<file path="src/rtl/seq_det_pkg.sv">
// seq_det_pkg
//   Shared definitions for the serial pattern detector: the control FSM
//   state encoding and the default parameter values used by the interface
//   and the top level.
package seq_det_pkg;

    // UNCONF: no pattern loaded yet, input stream ignored.
    // RUN   : pattern loaded, stream is being matched.
    typedef enum logic {
        UNCONF = 1'b0,
        RUN    = 1'b1
    } state_t;

    localparam int DEF_PAT_W   = 4;
    localparam int DEF_CNT_W   = 8;
    localparam bit DEF_OVERLAP = 1'b1;

endpackage

</file>
<file path="src/rtl/seq_detector_if.sv">
// seq_detector_if
//   Groups the detector's stream, configuration and status signals.
//   master: drives EN/In1/PAT_LOAD/PAT_IN/CNT_CLR, observes status.
//   slave : the detector; consumes the inputs, drives Out1/MATCH_CNT/
//           CNT_SAT/ARMED.
interface seq_detector_if
    import seq_det_pkg::*;
#(
    parameter int PAT_W = DEF_PAT_W,
    parameter int CNT_W = DEF_CNT_W
);
    logic             EN;
    logic             In1;
    logic             PAT_LOAD;
    logic [PAT_W-1:0] PAT_IN;
    logic             CNT_CLR;
    logic             Out1;
    logic [CNT_W-1:0] MATCH_CNT;
    logic             CNT_SAT;
    logic             ARMED;

    modport master (
        output EN, In1, PAT_LOAD, PAT_IN, CNT_CLR,
        input  Out1, MATCH_CNT, CNT_SAT, ARMED
    );

    modport slave (
        input  EN, In1, PAT_LOAD, PAT_IN, CNT_CLR,
        output Out1, MATCH_CNT, CNT_SAT, ARMED
    );
endinterface

</file>
<file path="src/rtl/seq_det_sat_counter.sv">
// seq_det_sat_counter
//   Saturating event counter with a sticky "reached all-ones" flag.
//   Ports:
//     CLK, RST  clock, synchronous active-high reset
//     i_clr     synchronous clear of count and flag (wins over i_inc)
//     i_inc     count one event
//     o_cnt     current count, holds at all-ones
//     o_sat     set when the count reaches all-ones, held until clear/reset
module seq_det_sat_counter #(
    parameter int CNT_W = 8
) (
    input  logic             CLK,
    input  logic             RST,
    input  logic             i_clr,
    input  logic             i_inc,
    output logic [CNT_W-1:0] o_cnt,
    output logic             o_sat
);
    localparam logic [CNT_W-1:0] CNT_MAX = '1;

    logic [CNT_W-1:0] r_cnt;
    logic             r_sat;

    always_ff @(posedge CLK) begin
        if (RST || i_clr) begin
            r_cnt <= '0;
            r_sat <= 1'b0;
        end else if (i_inc && (r_cnt != CNT_MAX)) begin
            r_cnt <= r_cnt + 1'b1;
            // Flag rises together with the count landing on all-ones.
            if (r_cnt == CNT_MAX - 1'b1)
                r_sat <= 1'b1;
        end
    end

    assign o_cnt = r_cnt;
    assign o_sat = r_sat;
endmodule

</file>
<file path="src/rtl/seq_detector.sv">
// seq_detector
//   Serial pattern detector. A PAT_W-bit pattern is loaded with PAT_LOAD;
//   afterwards every EN-qualified In1 bit is shifted into a history
//   register, and a match fires once PAT_W samples have been seen and the
//   history equals the pattern (PAT_IN[PAT_W-1] = oldest sample).
//   Ports:
//     CLK, RST  clock, synchronous active-high reset
//     bus       seq_detector_if.slave:
//                 EN/In1      qualified serial input
//                 PAT_LOAD    load PAT_IN, restart matching
//                 CNT_CLR     clear MATCH_CNT/CNT_SAT
//                 Out1        one-cycle match pulse (registered)
//                 MATCH_CNT   saturating match count
//                 CNT_SAT     sticky count-saturated flag
//                 ARMED       pattern loaded (state RUN)
module seq_detector
    import seq_det_pkg::*;
#(
    parameter int PAT_W   = DEF_PAT_W,
    parameter int CNT_W   = DEF_CNT_W,
    parameter bit OVERLAP = DEF_OVERLAP
) (
    input  logic          CLK,
    input  logic          RST,
    seq_detector_if.slave bus
);
    // Fill counter only needs to reach PAT_W, where it saturates.
    localparam int                FILL_W   = $clog2(PAT_W + 1);
    localparam logic [FILL_W-1:0] FILL_MAX = FILL_W'(PAT_W);

    state_t            r_state;
    logic [PAT_W-1:0]  r_pat;
    logic [PAT_W-1:0]  r_hist;
    logic [FILL_W-1:0] r_fill;
    logic              r_out1;
    logic              r_armed;

    state_t            w_state_nxt;
    logic [PAT_W-1:0]  w_pat_nxt;
    logic [PAT_W-1:0]  w_hist_nxt;
    logic [FILL_W-1:0] w_fill_nxt;
    logic              w_match;
    logic [PAT_W-1:0]  w_hist_upd;
    logic [FILL_W-1:0] w_fill_upd;
    logic [CNT_W-1:0]  w_cnt;
    logic              w_sat;

    // State register and datapath flops.
    always_ff @(posedge CLK) begin
        if (RST) begin
            r_state <= UNCONF;
            r_pat   <= '0;
            r_hist  <= '0;
            r_fill  <= '0;
            r_out1  <= 1'b0;
            r_armed <= 1'b0;
        end else begin
            r_state <= w_state_nxt;
            r_pat   <= w_pat_nxt;
            r_hist  <= w_hist_nxt;
            r_fill  <= w_fill_nxt;
            r_out1  <= w_match;
            // Registered copy of the state so ARMED comes straight off a flop.
            r_armed <= (w_state_nxt == RUN);
        end
    end

    // Candidate values for an accepted sample; the match test looks at the
    // post-shift history so the pulse lines up with the completing bit.
    assign w_hist_upd = {r_hist[PAT_W-2:0], bus.In1};
    assign w_fill_upd = (r_fill == FILL_MAX) ? r_fill : r_fill + 1'b1;

    always_comb begin
        w_state_nxt = r_state;
        w_pat_nxt   = r_pat;
        w_hist_nxt  = r_hist;
        w_fill_nxt  = r_fill;
        w_match     = 1'b0;

        unique case (r_state)
            UNCONF: begin
                if (bus.PAT_LOAD) begin
                    w_state_nxt = RUN;
                    w_pat_nxt   = bus.PAT_IN;
                    w_hist_nxt  = '0;
                    w_fill_nxt  = '0;
                end
            end
            RUN: begin
                // A load restarts matching and swallows any sample offered
                // in the same cycle.
                if (bus.PAT_LOAD) begin
                    w_pat_nxt  = bus.PAT_IN;
                    w_hist_nxt = '0;
                    w_fill_nxt = '0;
                end else if (bus.EN) begin
                    w_hist_nxt = w_hist_upd;
                    w_fill_nxt = w_fill_upd;
                    if ((w_fill_upd == FILL_MAX) && (w_hist_upd == r_pat)) begin
                        w_match = 1'b1;
                        // Non-overlapping mode: demand PAT_W fresh samples.
                        if (!OVERLAP)
                            w_fill_nxt = '0;
                    end
                end
            end
            default: w_state_nxt = UNCONF;
        endcase
    end

    seq_det_sat_counter #(
        .CNT_W (CNT_W)
    ) u_cnt (
        .CLK   (CLK),
        .RST   (RST),
        .i_clr (bus.CNT_CLR),
        .i_inc (w_match),
        .o_cnt (w_cnt),
        .o_sat (w_sat)
    );

    assign bus.Out1      = r_out1;
    assign bus.ARMED     = r_armed;
    assign bus.MATCH_CNT = w_cnt;
    assign bus.CNT_SAT   = w_sat;
endmodule

</file>
<file path="src/flat_wrapper.sv">
// flat-port wrapper written by rule: the top's interface ports become plain ports
module seq_detector_flat import seq_det_pkg::*;
#(
    parameter int PAT_W   = DEF_PAT_W,
    parameter int CNT_W   = DEF_CNT_W,
    parameter bit OVERLAP = DEF_OVERLAP
)
  (CLK, RST, bus_EN, bus_In1, bus_PAT_LOAD, bus_PAT_IN, bus_CNT_CLR, bus_Out1, bus_MATCH_CNT, bus_CNT_SAT, bus_ARMED);
  seq_detector_if #(.PAT_W(PAT_W), .CNT_W(CNT_W)) bus_i ();
  input  logic CLK;
  input  logic RST;
  input wire logic [$bits(bus_i.EN)-1:0] bus_EN;
  input wire logic [$bits(bus_i.In1)-1:0] bus_In1;
  input wire logic [$bits(bus_i.PAT_LOAD)-1:0] bus_PAT_LOAD;
  input wire logic [$bits(bus_i.PAT_IN)-1:0] bus_PAT_IN;
  input wire logic [$bits(bus_i.CNT_CLR)-1:0] bus_CNT_CLR;
  output wire logic [$bits(bus_i.Out1)-1:0] bus_Out1;
  output wire logic [$bits(bus_i.MATCH_CNT)-1:0] bus_MATCH_CNT;
  output wire logic [$bits(bus_i.CNT_SAT)-1:0] bus_CNT_SAT;
  output wire logic [$bits(bus_i.ARMED)-1:0] bus_ARMED;
  assign bus_i.EN = bus_EN;
  assign bus_i.In1 = bus_In1;
  assign bus_i.PAT_LOAD = bus_PAT_LOAD;
  assign bus_i.PAT_IN = bus_PAT_IN;
  assign bus_i.CNT_CLR = bus_CNT_CLR;
  assign bus_Out1 = bus_i.Out1;
  assign bus_MATCH_CNT = bus_i.MATCH_CNT;
  assign bus_CNT_SAT = bus_i.CNT_SAT;
  assign bus_ARMED = bus_i.ARMED;
  seq_detector #(.PAT_W(PAT_W), .CNT_W(CNT_W), .OVERLAP(OVERLAP)) u_core (.CLK(CLK), .RST(RST), .bus(bus_i));
endmodule
</file>
<file path="config.mk">
export PLATFORM = ihp-sg13g2
export DESIGN_NAME = seq_detector_flat
export DESIGN_NICKNAME = d
export VERILOG_FILES = /design/src/rtl/seq_det_pkg.sv /design/src/rtl/seq_detector_if.sv /design/src/rtl/seq_det_sat_counter.sv /design/src/rtl/seq_detector.sv /design/src/flat_wrapper.sv
export SDC_FILE = /design/constraint.sdc
export NUM_CORES = 1
export LEC_CHECK = 0
export BUFFER_PORTS_ARGS = -buffer_cell sg13g2_buf_2
export CORE_AREA = 20 20 83 86
export CTS_CLUSTER_DIAMETER = 60
export DETAILED_ROUTE_END_ITERATION = 8
export DIE_AREA = 0 0 103 106
export PLACE_DENSITY = 0.73
export SYNTH_ARGS = -nofsm -noshare
export SYNTH_HDL_FRONTEND = slang
export SYNTH_HIERARCHICAL = 1
export SYNTH_SLANG_ARGS = --single-unit
</file>
<file path="constraint.sdc">
create_clock -name CLK -period 1.4 [get_ports CLK]
set_input_delay 0.07 -clock CLK [delete_from_list [all_inputs] [get_ports CLK]]
set_output_delay 0.07 -clock CLK [all_outputs]
set_load 0.02 [all_outputs]
</file>
Word level (Yosys, flattened, before mapping). Index checks and enable logic that the tools add are counted.

Flip-flop bits (word level): 21. Output and inout bits: 11. Word-level logic and storage cells: 38.

Add/subtract/negate cells: 2. Equal/unequal tests: 7. Multiplexer cells: 16. Bitwise logic cells: 1. Reduce and logical (&&, ||, !) cells: 5.

Operator list (number): $mux 3 (7); $pmux 3 s2 (2); $add 8x1->8 const B (1); $eq 8x8->1 const B (1); $ne 8x8->1 const B (1); $eq 3x3->1 const B (2); $mux 1 (6); $eq 4x4->1 (1); $mux 4 (1); $reduce_and 2->1 (2); $add 3x1->3 const B (1); $ne 3x3->1 const B (1); $logic_and 1x1->1 (2); $ne 2x2->1 const B (1); $logic_or 1x1->1 (1); $not 1->1 (1).

Logic depth before layout (Yosys ltp). Gate-level depths: netlist of run 1.

Word-level depth: 10. Mapped depth: 7. Mapped depth without buffers: 6.

Modules after synthesis. Netlist of run 1, hierarchy kept.

By module, submodules not included: seq_detector (times used 1, cells each 60, area each 1070.5 sq um, sequential area each 587.9 sq um); seq_det_sat_counter (times used 1, cells each 50, area each 856.4 sq um, sequential area each 440.9 sq um).

Worst setup path before layout of run 1. OpenSTA, ideal clock, no wires.

Kind: flip-flop to flip-flop. From: register u_core/bus.ARMED (netlist name). To: register u_core.u_cnt.r_cnt[6], in the netlist u_core/u_cnt/o_cnt[6]. Arrival time: 1.261 ns. Required time: 1.267 ns. Setup slack: 0.007 ns. Cell stages (with the launch flop): 8. Buffers on the path: 1. Period minus slack after synthesis: 1.393 ns. Cell sequence: dfrbpq_1 -> nand2_2 -> or4_1 -> nor4_2 -> and3_1 -> buf_8 -> and4_1 -> a221oi_1.

RTL lines: to (signal assigned) (line seq_det_sat_counter.sv:29) `r_cnt <= r_cnt + 1'b1;`; to (decl) (line seq_det_sat_counter.sv:21) `logic [CNT_W-1:0] r_cnt;`.

Worst setup path in the final report of run 1.
From: register u_core.r_hist[2]. To: register u_core.u_cnt.r_cnt[3], in the netlist u_core/u_cnt/o_cnt[3].

Word-level cells in the longest chain between the ends: 7.

RTL lines: from (decl) (line seq_detector.sv:33) `logic [PAT_W-1:0] r_hist;`; from (signal assigned) (line seq_detector.sv:60) `r_hist <= w_hist_nxt;`; $eq 4x4->1 (line seq_detector.sv:99) `if ((w_fill_upd == FILL_MAX) && (w_hist_upd == r_pat)) begin`; $logic_and 1x1->1 (line seq_detector.sv:99); $mux 1 (line seq_detector.sv:99); $mux 1 (line seq_detector.sv:96) `end else if (bus.EN) begin`; $mux 1 (line seq_detector.sv:92) `if (bus.PAT_LOAD) begin`; $mux 1 (line seq_detector.sv:80) `unique case (r_state)`; via u_core.w_match (line seq_detector.sv:42) `logic w_match;`; $logic_and 1x1->1 (line seq_det_sat_counter.sv:28) `end else if (i_inc && (r_cnt != CNT_MAX)) begin`.

The timed path passes the listed nets, and every way through them passes these cells. A chain may end at the register's enable or synchronous reset.

==> results of run 1 <==
placed cells by master (no fill, tap or decap), types with 3 or more instances in the layout:
cell,netlist,final
a21oi_1,14,14
and3_1,4,3
and4_1,3,3
buf_1,2,5
buf_2,0,25
dfrbpq_1,21,21
inv_1,4,7
nand2_1,10,10
nand2b_1,6,6
nand3_1,9,9
nand4_1,4,4
nor2_1,6,6
nor3_1,3,3
o21ai_1,4,4
tiehi,2,21
xor2_1,6,6
worst max-delay path: cells and delay by family, from the launching register on:
kind / cells / cell delay [ns]
buffers and inverters: 1 / 0.11
AND/OR/NAND/NOR: 5 / 0.79
flip-flops: 1 / 0.20
XOR/XNOR: 1 / 0.10
path summary, 6_finish.rpt:
path,startpoint,end,slack [ns]
min reg2reg,u_core/u_cnt/o_sat,u_core/u_cnt/o_sat,0.29
min,bus_PAT_IN[3],u_core/r_pat[3],0.05
max reg2reg,u_core/r_hist[2],u_core/u_cnt/o_cnt[3],0.09
max,u_core/r_hist[2],u_core/u_cnt/o_cnt[3],0.09
synth_stat cells, types with 2 or more instances:
cell      number
nor2_1         6
and4_1         3
buf_1          2
inv_1          4
nor3_1         3
nand4_1        4
nand2b_1       6
or2_1          2
and3_1         4
nand3_1        9
xor2_1         6
nor4_2         2
a21oi_1       14
nand2_1       10
tiehi          2
o21ai_1        4
dfrbpq_1      21
per-layer routing:
layer   vias up  share of wire  global-route usage  routed length, um
Metal3       10           0.40             0.06781               1281
Metal2      349           0.58              0.1195               1844
Metal4        0          0.014                   0                 43
Metal5        -              0                   0                  0
Metal1      475              -                   -                  -
power groups by stage:
stage | logic (mW) | clock network [mW] | registers [mW]
after floorplan | 0.0255 | 0 | 0.836
after global placement | 0.0460 | 0 | 0.834
after detailed placement | 0.0467 | 0 | 0.834
after CTS | 0.0467 | 0.218 | 0.818
after global routing | 0.0537 | 0.251 | 0.816
final | 0.0476 | 0.207 | 0.819
cell families after synthesis:
group                     Yosys count  share of synthesized area
and+or+nand+nor                    53                     0.2731
other                               2                   0.007533
xor gates and xnor gates            6                    0.04520
buffers and inverters               8                    0.03861
AOI/OAI and AO/OA                  19                    0.09228
muxes                               1                   0.009416
DFF                                21                     0.5339
state kept, by name (all words and copies together) (netlist names):
| signal | count |
|---|---|
| u_core/u_cnt/o_cnt | 8 |
| u_core/r_pat | 4 |
| u_core/r_fill | 3 |
| u_core/r_hist | 3 |
| u_core/bus.ARMED | 1 |
| u_core/bus.Out1 | 1 |
| u_core/u_cnt/o_sat | 1 |
stage by stage:
| step | cells | hold slack [ns] |
|---|---|---|
| 4_1_cts | 158 | 0.03225 |
| 3_3_place_gp | 150 | 0.2445 |
| 6_report | 158 | 0.04764 |
| 2_1_floorplan | 129 | 0.1227 |
| 5_1_grt | 158 | 0.01052 |
| 3_5_place_dp | 150 | 0.2478 |
final cells by class:
class / count / area, sq um
fillers: 216 / 1482
flip-flops and latches: 21 / 1029
multi-input cells: 79 / 809.2
repair buffers: 25 / 217.7
tie cells: 21 / 152.4
clock buffers: 5 / 45.36
inverters: 4 / 21.77
clock inverters: 3 / 16.33
==> summary.md, run 1 <==
| Metric | Value |
|---|---|
| Run status | finished clean |
| Syn avg cell area | 17.52 sq um |
| Die Y | 106 um |
| Worst skew pair latency | 0.20 ns |
| Maximum VDD drop | 3.136 mV |
| Tap cells | 0 |
| Worst path max stage delay | 0.24 ns |
| Synth top area cells | dfrbpq_1, a21oi_1, xor2_1 |
| Logic pwr share | 0.044 |
| WL final | 3.169 mm |
| Final nets | 167 |
| Core box area | 0.003774 sq mm |
| Yosys warns | 5 |
| Fmax | 765.2 MHz |
| Slew HR | 0.9172 |
| CTS max path bufs | 2 |
| Synth cell types | 25 |
| CTS tree | done |
| Setup Skew | 0.01251 ns |
| Final Hold Fails | 0 |
| Initial Utilization | 0.5106 |
| Pwr/cell area | 468.3 mW/mm^2 |
| Post-CTS setup buffer count | 0 |
| Max-fanout violation count | 0 |
| Total chip power | 1.073 mW |
| Tcrit/Tclk final | 0.9334 |
| 1st-iter DRT viols | 50 |
| Clock power share | 0.193 |
| Fin util | 0.6072 |
| Ratio of cells with drive above 1 in the final layout | 0.1835 |
| Final worst slack | 0.09319 ns |
| Die Wd | 103 um |
| Post-Synthesis Cells | 110 |
| CP Class | register to register |
| Post-DP Area | 0.002230 sq mm |
| N_diodes | 0 |
| Largest net degree at the start of global routing | 9 |
| Sequential fraction of design power | 0.763 |
| Post-DR vias/cell | 5.278 |
| Clock sink total | 21 |
| Critical Path Sink Type | register |
| Pre-CTS setup slack | 0.06434 ns |
| Crit-path cells | xor2_1, or4_1, nor4_2, and3_2, buf_1, and4_1, nor3_1 |
| Crit-path max FO | 7 |
| Num CTS Buffers | 5 |
| DIE AREA | 0.01092 sq mm |
| Final Wtd Congestion | 0.4948 |
| Residual DRC count | 0 |
| H-tree depth | 2 |
| Sum Neg Setup Slack | 0 ns |
| Vias | 834 |
| RSZ-0062 raised after global routing | yes |
| CP startpoint kind | register |
| Synth top area share | 0.5339 |
| Port bufs | 20 |
| Total grt overflow | 0 |
| Gr usage total | 0.04489 |
| Max-Cap Viols | 0 |
| Area grow syn2layout | 18.93% |
| Clock transition at the registers of the reported paths | 0.07 ns |
| Post_cts resized | 0 |
| Worst R2R Path Depth | 7 |
| Synthesized flop and latch total | 21 |
| Switching Share | 0.1514 |
| IO Pins | 21 |
| CTS root buf | buf_2 |
| Slowest cell on the critical path | or4_1 |
| Final Instance Area | 0.002292 sq mm |
| Hold Path Class | input port to register |
| # rows | 16 |
| Int Power | 0.9107 mW |
| Top FF cell, synth | dfrbpq_1 |
| First-pass GRT wire length | 5.227 mm |
| Post-CTS Hold Buffers | 0 |
| Critical path arrival | 1.40 ns |
| Final min period | 1.307 ns |
| Initial antenna violation count | 0 |
| Post-route ant nets | 0 |
| Leakage dissipation | 96.58 nW |
| Cell Area, Synth | 0.001927 sq mm |
| Detailed Routing Iterations Pass 1 | 4 |
| Final Slew Violations | 0 |
| Critical Path RT | 1.49 ns |
| Worst slew pin tran | 0.2075 ns |
| Vias in the first global route | 888 |
| Drt wl/cell | 20.06 um |
| Min-Delay Path Depth | 3 |
| NetSw | 0.1624 mW |
| Area leader, netlist | dfrbpq_1 |
| Setup violations, final | 0 |
| Register area share after synthesis | 0.5339 |
| DP HPWL | 2.471 mm |
(Power assumes the default switching activity.)
==> inputs of run 2 (changes only) <==
--- a/config.mk
+++ b/config.mk
@@ -6,11 +6,10 @@
 export NUM_CORES = 1
 export LEC_CHECK = 0
 export BUFFER_PORTS_ARGS = -buffer_cell sg13g2_buf_2
-export CORE_AREA = 20 20 83 86
+export CORE_UTILIZATION = 49
 export CTS_CLUSTER_DIAMETER = 60
 export DETAILED_ROUTE_END_ITERATION = 8
-export DIE_AREA = 0 0 103 106
-export PLACE_DENSITY = 0.73
+export PLACE_DENSITY = 0.76
 export SYNTH_ARGS = -nofsm -noshare
 export SYNTH_HDL_FRONTEND = slang
 export SYNTH_HIERARCHICAL = 1
==> constraint.sdc (replaced) <==
create_clock -name CLK -period 1.2 [get_ports CLK]
set_input_delay 0.06 -clock CLK [delete_from_list [all_inputs] [get_ports CLK]]
set_output_delay 0.06 -clock CLK [all_outputs]
set_load 0.02 [all_outputs]
==> run 2 against run 1 <==
Wire length down 1.5%; the flow now finishes with violations (setup timing); highest routed layer unchanged; die area is 13% lower; largest power group unchanged; power grew 17%.
==> summary.md, run 2 (synthesis gave the netlist of run 1 again) <==
| Metric | Value |
|---|---|
| Run status | complete, but fails checks |
| Violated checks | setup timing |
| Largest net degree at the start of global routing | 9 |
| Core box area | 0.003774 sq mm |
| Total chip power | 1.256 mW |
| Worst skew pair latency | 0.20 ns |
| Area grow syn2layout | 27.97% |
| Storage cell area | 0.001034 sq mm |
| Hold EP | u_core/r_pat[0] |
| Reg2reg start | u_core/r_hist[2] |
| Area of the multi-input gates | 836.4 sq um |
| Min-Delay Path Depth | 3 |
| Most frequent cells in the layout | buf_2, buf_1, tiehi |
| CTS tree | done |
| Crit-path cells | xor2_1, or4_1, nor4_2, and3_2, buf_1, and4_1, nor3_1 |
| Busiest grt layer | Metal2 |
| Commonest non-fill, non-tap cell in the layout | buf_2 |
| N_diodes | 0 |
| Maximum VDD drop | 5.398 mV |
| Pre-CTS setup slack | -0.06895 ns |
| CTS max path bufs | 2 |
| Tcrit/Tclk final | 1.070 |
| WL final | 3.121 mm |
| Reg-to-Reg End | u_core/u_cnt/o_cnt[3] |
| Final Hold Fails | 0 |
| Slowest cell on the critical path | or4_1 |
| Metal4 Use GR | 0 |
| Initial Utilization | 0.5106 |
| Num CTS Buffers | 5 |
| Worst slew pin tran | 0.1921 ns |
| Max FFs per register | 8 |
| Leakage dissipation | 91.64 nW |
| Gr usage total | 0.05068 |
| Clock sink total | 21 |
| Final min period | 1.284 ns |
| Hold path start | bus_PAT_IN[0] |
| H-tree depth | 2 |
| Fmax | 779.0 MHz |
| Drt wl/cell | 17.63 um |
| Max-fanout violation count | 0 |
| Die Wd | 97.71 um |
| Worst R2R Path Depth | 7 |
| Pwr/cell area | 509.4 mW/mm^2 |
| Layout fillers | 203 |
| Critical path arrival | 1.36 ns |
| Setup Skew | 0.003079 ns |
| Post-CTS Hold Buffers | 0 |
| Die Y | 97.71 um |
| CP Class | register to register |
| Final Wtd Congestion | 0.4953 |
| Critical Path Sink Type | register |
| Grt Metal2 use | 0.1331 |
| # rows | 16 |
| Post-route ant nets | 0 |
| Clock transition at the registers of the reported paths | 0.06 ns |
| Tap cells | 0 |
| Critical Path RT | 1.28 ns |
| Final Slew Violations | 0 |
| Vias in the first global route | 937 |
| Final worst slack | -0.08376 ns |
| IO Pins | 21 |
| First-pass GRT wire length | 5.256 mm |
| DP HPWL | 2.382 mm |
| R2r setup slk | -0.08 ns |
| Ratio of cells with drive above 1 in the final layout | 0.2203 |
| Initial antenna violation count | 0 |
| Post-DR vias/cell | 5.073 |
| Setup violations, final | 7 |
| Slew HR | 0.9234 |
| Vias | 898 |
| 1st-iter DRT viols | 27 |
| Hold Path Class | input port to register |
| CP startpoint kind | register |
| Worst path max stage delay | 0.22 ns |
| Cell Count Post-Placement | 164 |
| CTS root buf | buf_2 |
| DIE AREA | 0.009547 sq mm |
| Port bufs | 20 |
| GR Util Metal3 | 0.07695 |
| Crit-path max FO | 8 |
| Final nets | 186 |
| Max-Cap Viols | 0 |
| Total grt overflow | 0 |
| Detailed Routing Iterations Pass 1 | 4 |
| Final cell count without fillers | 177 |
| RSZ-0062 raised after global routing | yes |
| Residual DRC count | 0 |
[run 2: worst max path at each step]
stage | from | to | slack [ns] | cells after the start
3_3_place_gp | u_core/r_pat[0] | u_core/u_cnt/o_cnt[4] | -0.04 | 7
4_1_cts | u_core/r_hist[2] | u_core/u_cnt/o_cnt[3] | -0.06 | 7
2_1_floorplan | u_core/bus.ARMED | u_core/u_cnt/o_cnt[6] | -0.12 | 7
5_1_grt | u_core/r_pat[0] | u_core/u_cnt/o_cnt[6] | -0.15 | 6
3_5_place_dp | u_core/r_pat[0] | u_core/u_cnt/o_cnt[6] | -0.07 | 6
6_report | u_core/r_hist[2] | u_core/u_cnt/o_cnt[3] | -0.08 | 7
[run 2: power by group]
| part | internal [mW] | switching, mW | total [mW] |
|---|---|---|---|
| sequential | 0.952 | 0.00380 | 0.956 |
| combinational | 0.0258 | 0.0370 | 0.0628 |
| clock | 0.0906 | 0.146 | 0.237 |
| total | 1.07 | 0.187 | 1.26 |
[run 2: cell type report]
| class | count | share of cell area |
|---|---|---|
| Clock buffer | 5 | 0.01840 |
| Clock inverter | 3 | 0.006623 |
| Inverter | 4 | 0.008830 |
| Multi-Input combinational cell | 79 | 0.3392 |
| Sequential cell | 21 | 0.4194 |
| Tie cell | 21 | 0.06181 |
| Timing Repair Buffer | 44 | 0.1457 |
[run 2: per-layer routing]
layer   wire, um  vias up
Metal2      1837      383
Metal3      1272        5
Metal4        10        0
Metal5         0        -
Metal1         -      510
[run 2: critical path, delay by kind of cell, from the launching register on]
family | cells | cell delay, ns
flip-flops | 1 | 0.20
XOR/XNOR | 1 | 0.10
AND/OR/NAND/NOR | 5 | 0.78
buffers and inverters | 1 | 0.09
[run 2: through the flow]
step,area [sq um],hold slack (ns),utilization,TNS [ns]
floorplan,2067,0.1127,-,-0.3689
global route,2466,0.01414,0.6534,-0.9620
detailed placement,2333,0.2440,0.6183,-0.3229
finish,2466,0.03228,0.6534,-0.3845
CTS,2433,0.02770,0.6447,-0.2842
global placement,2333,0.2362,0.6183,-0.1369
[run 2: timing repair]
action | CTS | global route
setup endpoints to repair | 7 | 9
pin swaps | 5 | 3
gates resized for setup | 5 | 5
setup buffers | 3 | 2
==> inputs of run 3 (changes only) <==
--- a/config.mk
+++ b/config.mk
@@ -5,6 +5,7 @@
 export SDC_FILE = /design/constraint.sdc
 export NUM_CORES = 1
 export LEC_CHECK = 0
+export ABC_AREA = 0
 export BUFFER_PORTS_ARGS = -buffer_cell sg13g2_buf_2
 export CORE_UTILIZATION = 49
 export CTS_CLUSTER_DIAMETER = 60
==> constraint.sdc (replaced) <==
create_clock -name CLK -period 1.2 [get_ports CLK]
set_input_delay 0.12 -clock CLK [delete_from_list [all_inputs] [get_ports CLK]]
set_output_delay 0.12 -clock CLK [all_outputs]
set_load 0.02 [all_outputs]
==> run 3 against run 2 <==
The run still ends with setup timing unresolved; clock skew up 0.0027 ns; die area unchanged; non-clock buffer count up 1; sequential share of layout area down 0.25 points; count of clock-buffer cells in the layout unchanged; via count up 4.0%; critical path type unchanged; sequential cell count unchanged; worst setup slack worse by 0.066 ns; cell count up 0.56%.
==> summary.md, run 3 (synthesis gave the netlist of run 1 again) <==
| Metric | Value |
|---|---|
| WL final | 3.404 mm |
| Final cell count without fillers | 178 |
| Maximum VDD drop | 3.827 mV |
| Clock transition at the registers of the reported paths | 0.07 ns |
| Max-fanout violation count | 0 |
| N_diodes | 0 |
| Most frequent cells in the layout | buf_2, buf_1, tiehi |
| Total chip power | 1.257 mW |
| First-pass GRT wire length | 5.601 mm |
| Cell Count Post-Placement | 164 |
| Fin util | 0.6572 |
| Leakage dissipation | 89.12 nW |
| Final Hold Fails | 0 |
| Run status | complete, but fails checks |
| Port bufs | 20 |
| H-tree depth | 2 |
| Worst R2R Path Depth | 6 |
| Final Wtd Congestion | 0.4960 |
| IO Pins | 21 |
| Layout fillers | 207 |
| # rows | 16 |
| DP HPWL | 2.556 mm |
| Setup violations, final | 9 |
| Area grow syn2layout | 28.72% |
| Ratio of cells with drive above 1 in the final layout | 0.2303 |
| Post-DP Area | 0.002333 sq mm |
| Post-DR vias/cell | 5.247 |
| Final nets | 187 |
| Drt wl/cell | 19.12 um |
| Sequential fraction of design power | 0.761 |
| Hold_ws | 0.09517 ns |
| CTS root buf | buf_2 |
| Residual DRC count | 0 |
| Logic pwr share | 0.050 |
| Commonest non-fill, non-tap cell in the layout | buf_2 |
| Final Slew Violations | 0 |
| CP Class | register to register |
| Pre-CTS setup slack | -0.1240 ns |
| RSZ-0062 raised after global routing | yes |
| Critical path arrival | 1.39 ns |
| Total grt overflow | 0 |
| Int Power | 1.069 mW |
| Initial antenna violation count | 0 |
| Initial Utilization | 0.5106 |
| Die Wd | 97.71 um |
| Largest net degree at the start of global routing | 9 |
| Setup Skew | 0.005778 ns |
| Worst slew pin tran | 0.1974 ns |
| Critical Path RT | 1.24 ns |
| Sum Neg Setup Slack | -0.8105 ns |
| CP startpoint kind | register |
| Violated checks | setup timing |
| Crit-path max FO | 8 |
| CTS tree | done |
| Pwr/cell area | 506.8 mW/mm^2 |
| DIE AREA | 0.009547 sq mm |
| Die Y | 97.71 um |
| Clock sink total | 21 |
| Worst skew pair latency | 0.19 ns |
| Final Instance Area | 0.002480 sq mm |
| Critical Path Sink Type | register |
| Final worst slack | -0.1499 ns |
| Slew HR | 0.9213 |
| 1st-iter DRT viols | 42 |
| Worst path max stage delay | 0.23 ns |
| Tap cells | 0 |
| Slowest cell on the critical path | or4_1 |
| Gr usage total | 0.05461 |
| Crit-path cells | xor2_1, or4_1, nor4_2, and3_2, nand3_1, a221oi_1 |
| Clock power share | 0.189 |
| Num CTS Buffers | 5 |
| Post-route ant nets | 0 |
| CTS max path bufs | 2 |
| Core box area | 0.003774 sq mm |
| Vias | 934 |
| Hold Path Class | input port to register |
| Final min period | 1.350 ns |
| Switching Share | 0.1497 |
| Max-Cap Viols | 0 |
| Detailed Routing Iterations Pass 1 | 4 |
| R2r setup slk | -0.15 ns |
| Fmax | 740.8 MHz |
| Max FFs per register | 8 |
| Min-Delay Path Depth | 2 |
| Tcrit/Tclk final | 1.125 |
| NetSw | 0.1882 mW |
| Vias in the first global route | 946 |
run 3: cell count changes in the layout (fill, tap and decap cells not counted):
cell,before,now
and2_1,1,0
mux2_2,1,0
buf_2,27,28
nor3_2,2,3
a21oi_2,2,1
nor2_1,6,5
nor3_1,1,0
a21oi_1,12,13
nor2_2,0,1
mux2_1,0,1
and2_2,0,1
run 3: layer usage:
layer	wire [um]	up-vias	part of all wire	global-route usage
Metal2	1997	409	0.59	0.1530
Metal3	1317	12	0.39	0.07579
Metal1	-	513	-	-
Metal5	0	-	0	0
Metal4	90	0	0.026	0
run 3: timing repair:
| action | 4_1_cts | 5_1_grt |
|---|---|---|
| setup endpoints to repair | 7 | 9 |
| pin swaps | 7 | 7 |
| setup buffers | 4 | 3 |
| gates resized for setup | 6 | 7 |
| hold buffers | 0 | 0 |
run 3: worst max-delay path: cells and delay by family (launching register included):
family	cells	cell delay, ns
AOI/OAI and AO/OA	1	0.18
xor gates and xnor gates	1	0.10
and+or+nand+nor	4	0.72
DFF	1	0.20
run 3: final cells by class:
| type | instances | area, sq um | area share |
|---|---|---|---|
| Clock buffer | 5 | 45.36 | 0.01829 |
| Clock inverter | 3 | 16.33 | 0.006584 |
| Inverter | 4 | 21.77 | 0.008778 |
| Multi-Input combinational cell | 79 | 841.9 | 0.3394 |
| Sequential cell | 21 | 1034 | 0.4170 |
| Tie cell | 21 | 152.4 | 0.06145 |
| Timing Repair Buffer | 45 | 368.3 | 0.1485 |
run 3: final timing paths:
| check | start | endpoint |
|---|---|---|
| hold / removal | RST | u_core/r_pat[2] |
| setup reg to reg | u_core/r_hist[2] | u_core/u_cnt/o_cnt[6] |
| hold reg to reg | u_core/u_cnt/o_sat | u_core/u_cnt/o_sat |
| setup / recovery | u_core/r_hist[2] | u_core/u_cnt/o_cnt[6] |
run 3: power groups by stage:
stage | clock [mW] | combinational, mW | sequential, mW
after CTS | 0.246 | 0.0607 | 0.956
final | 0.237 | 0.0635 | 0.956
after detailed placement | 0 | 0.0601 | 0.973
after floorplan | 0 | 0.0297 | 0.976
after global placement | 0 | 0.0584 | 0.973
after global routing | 0.278 | 0.0717 | 0.954
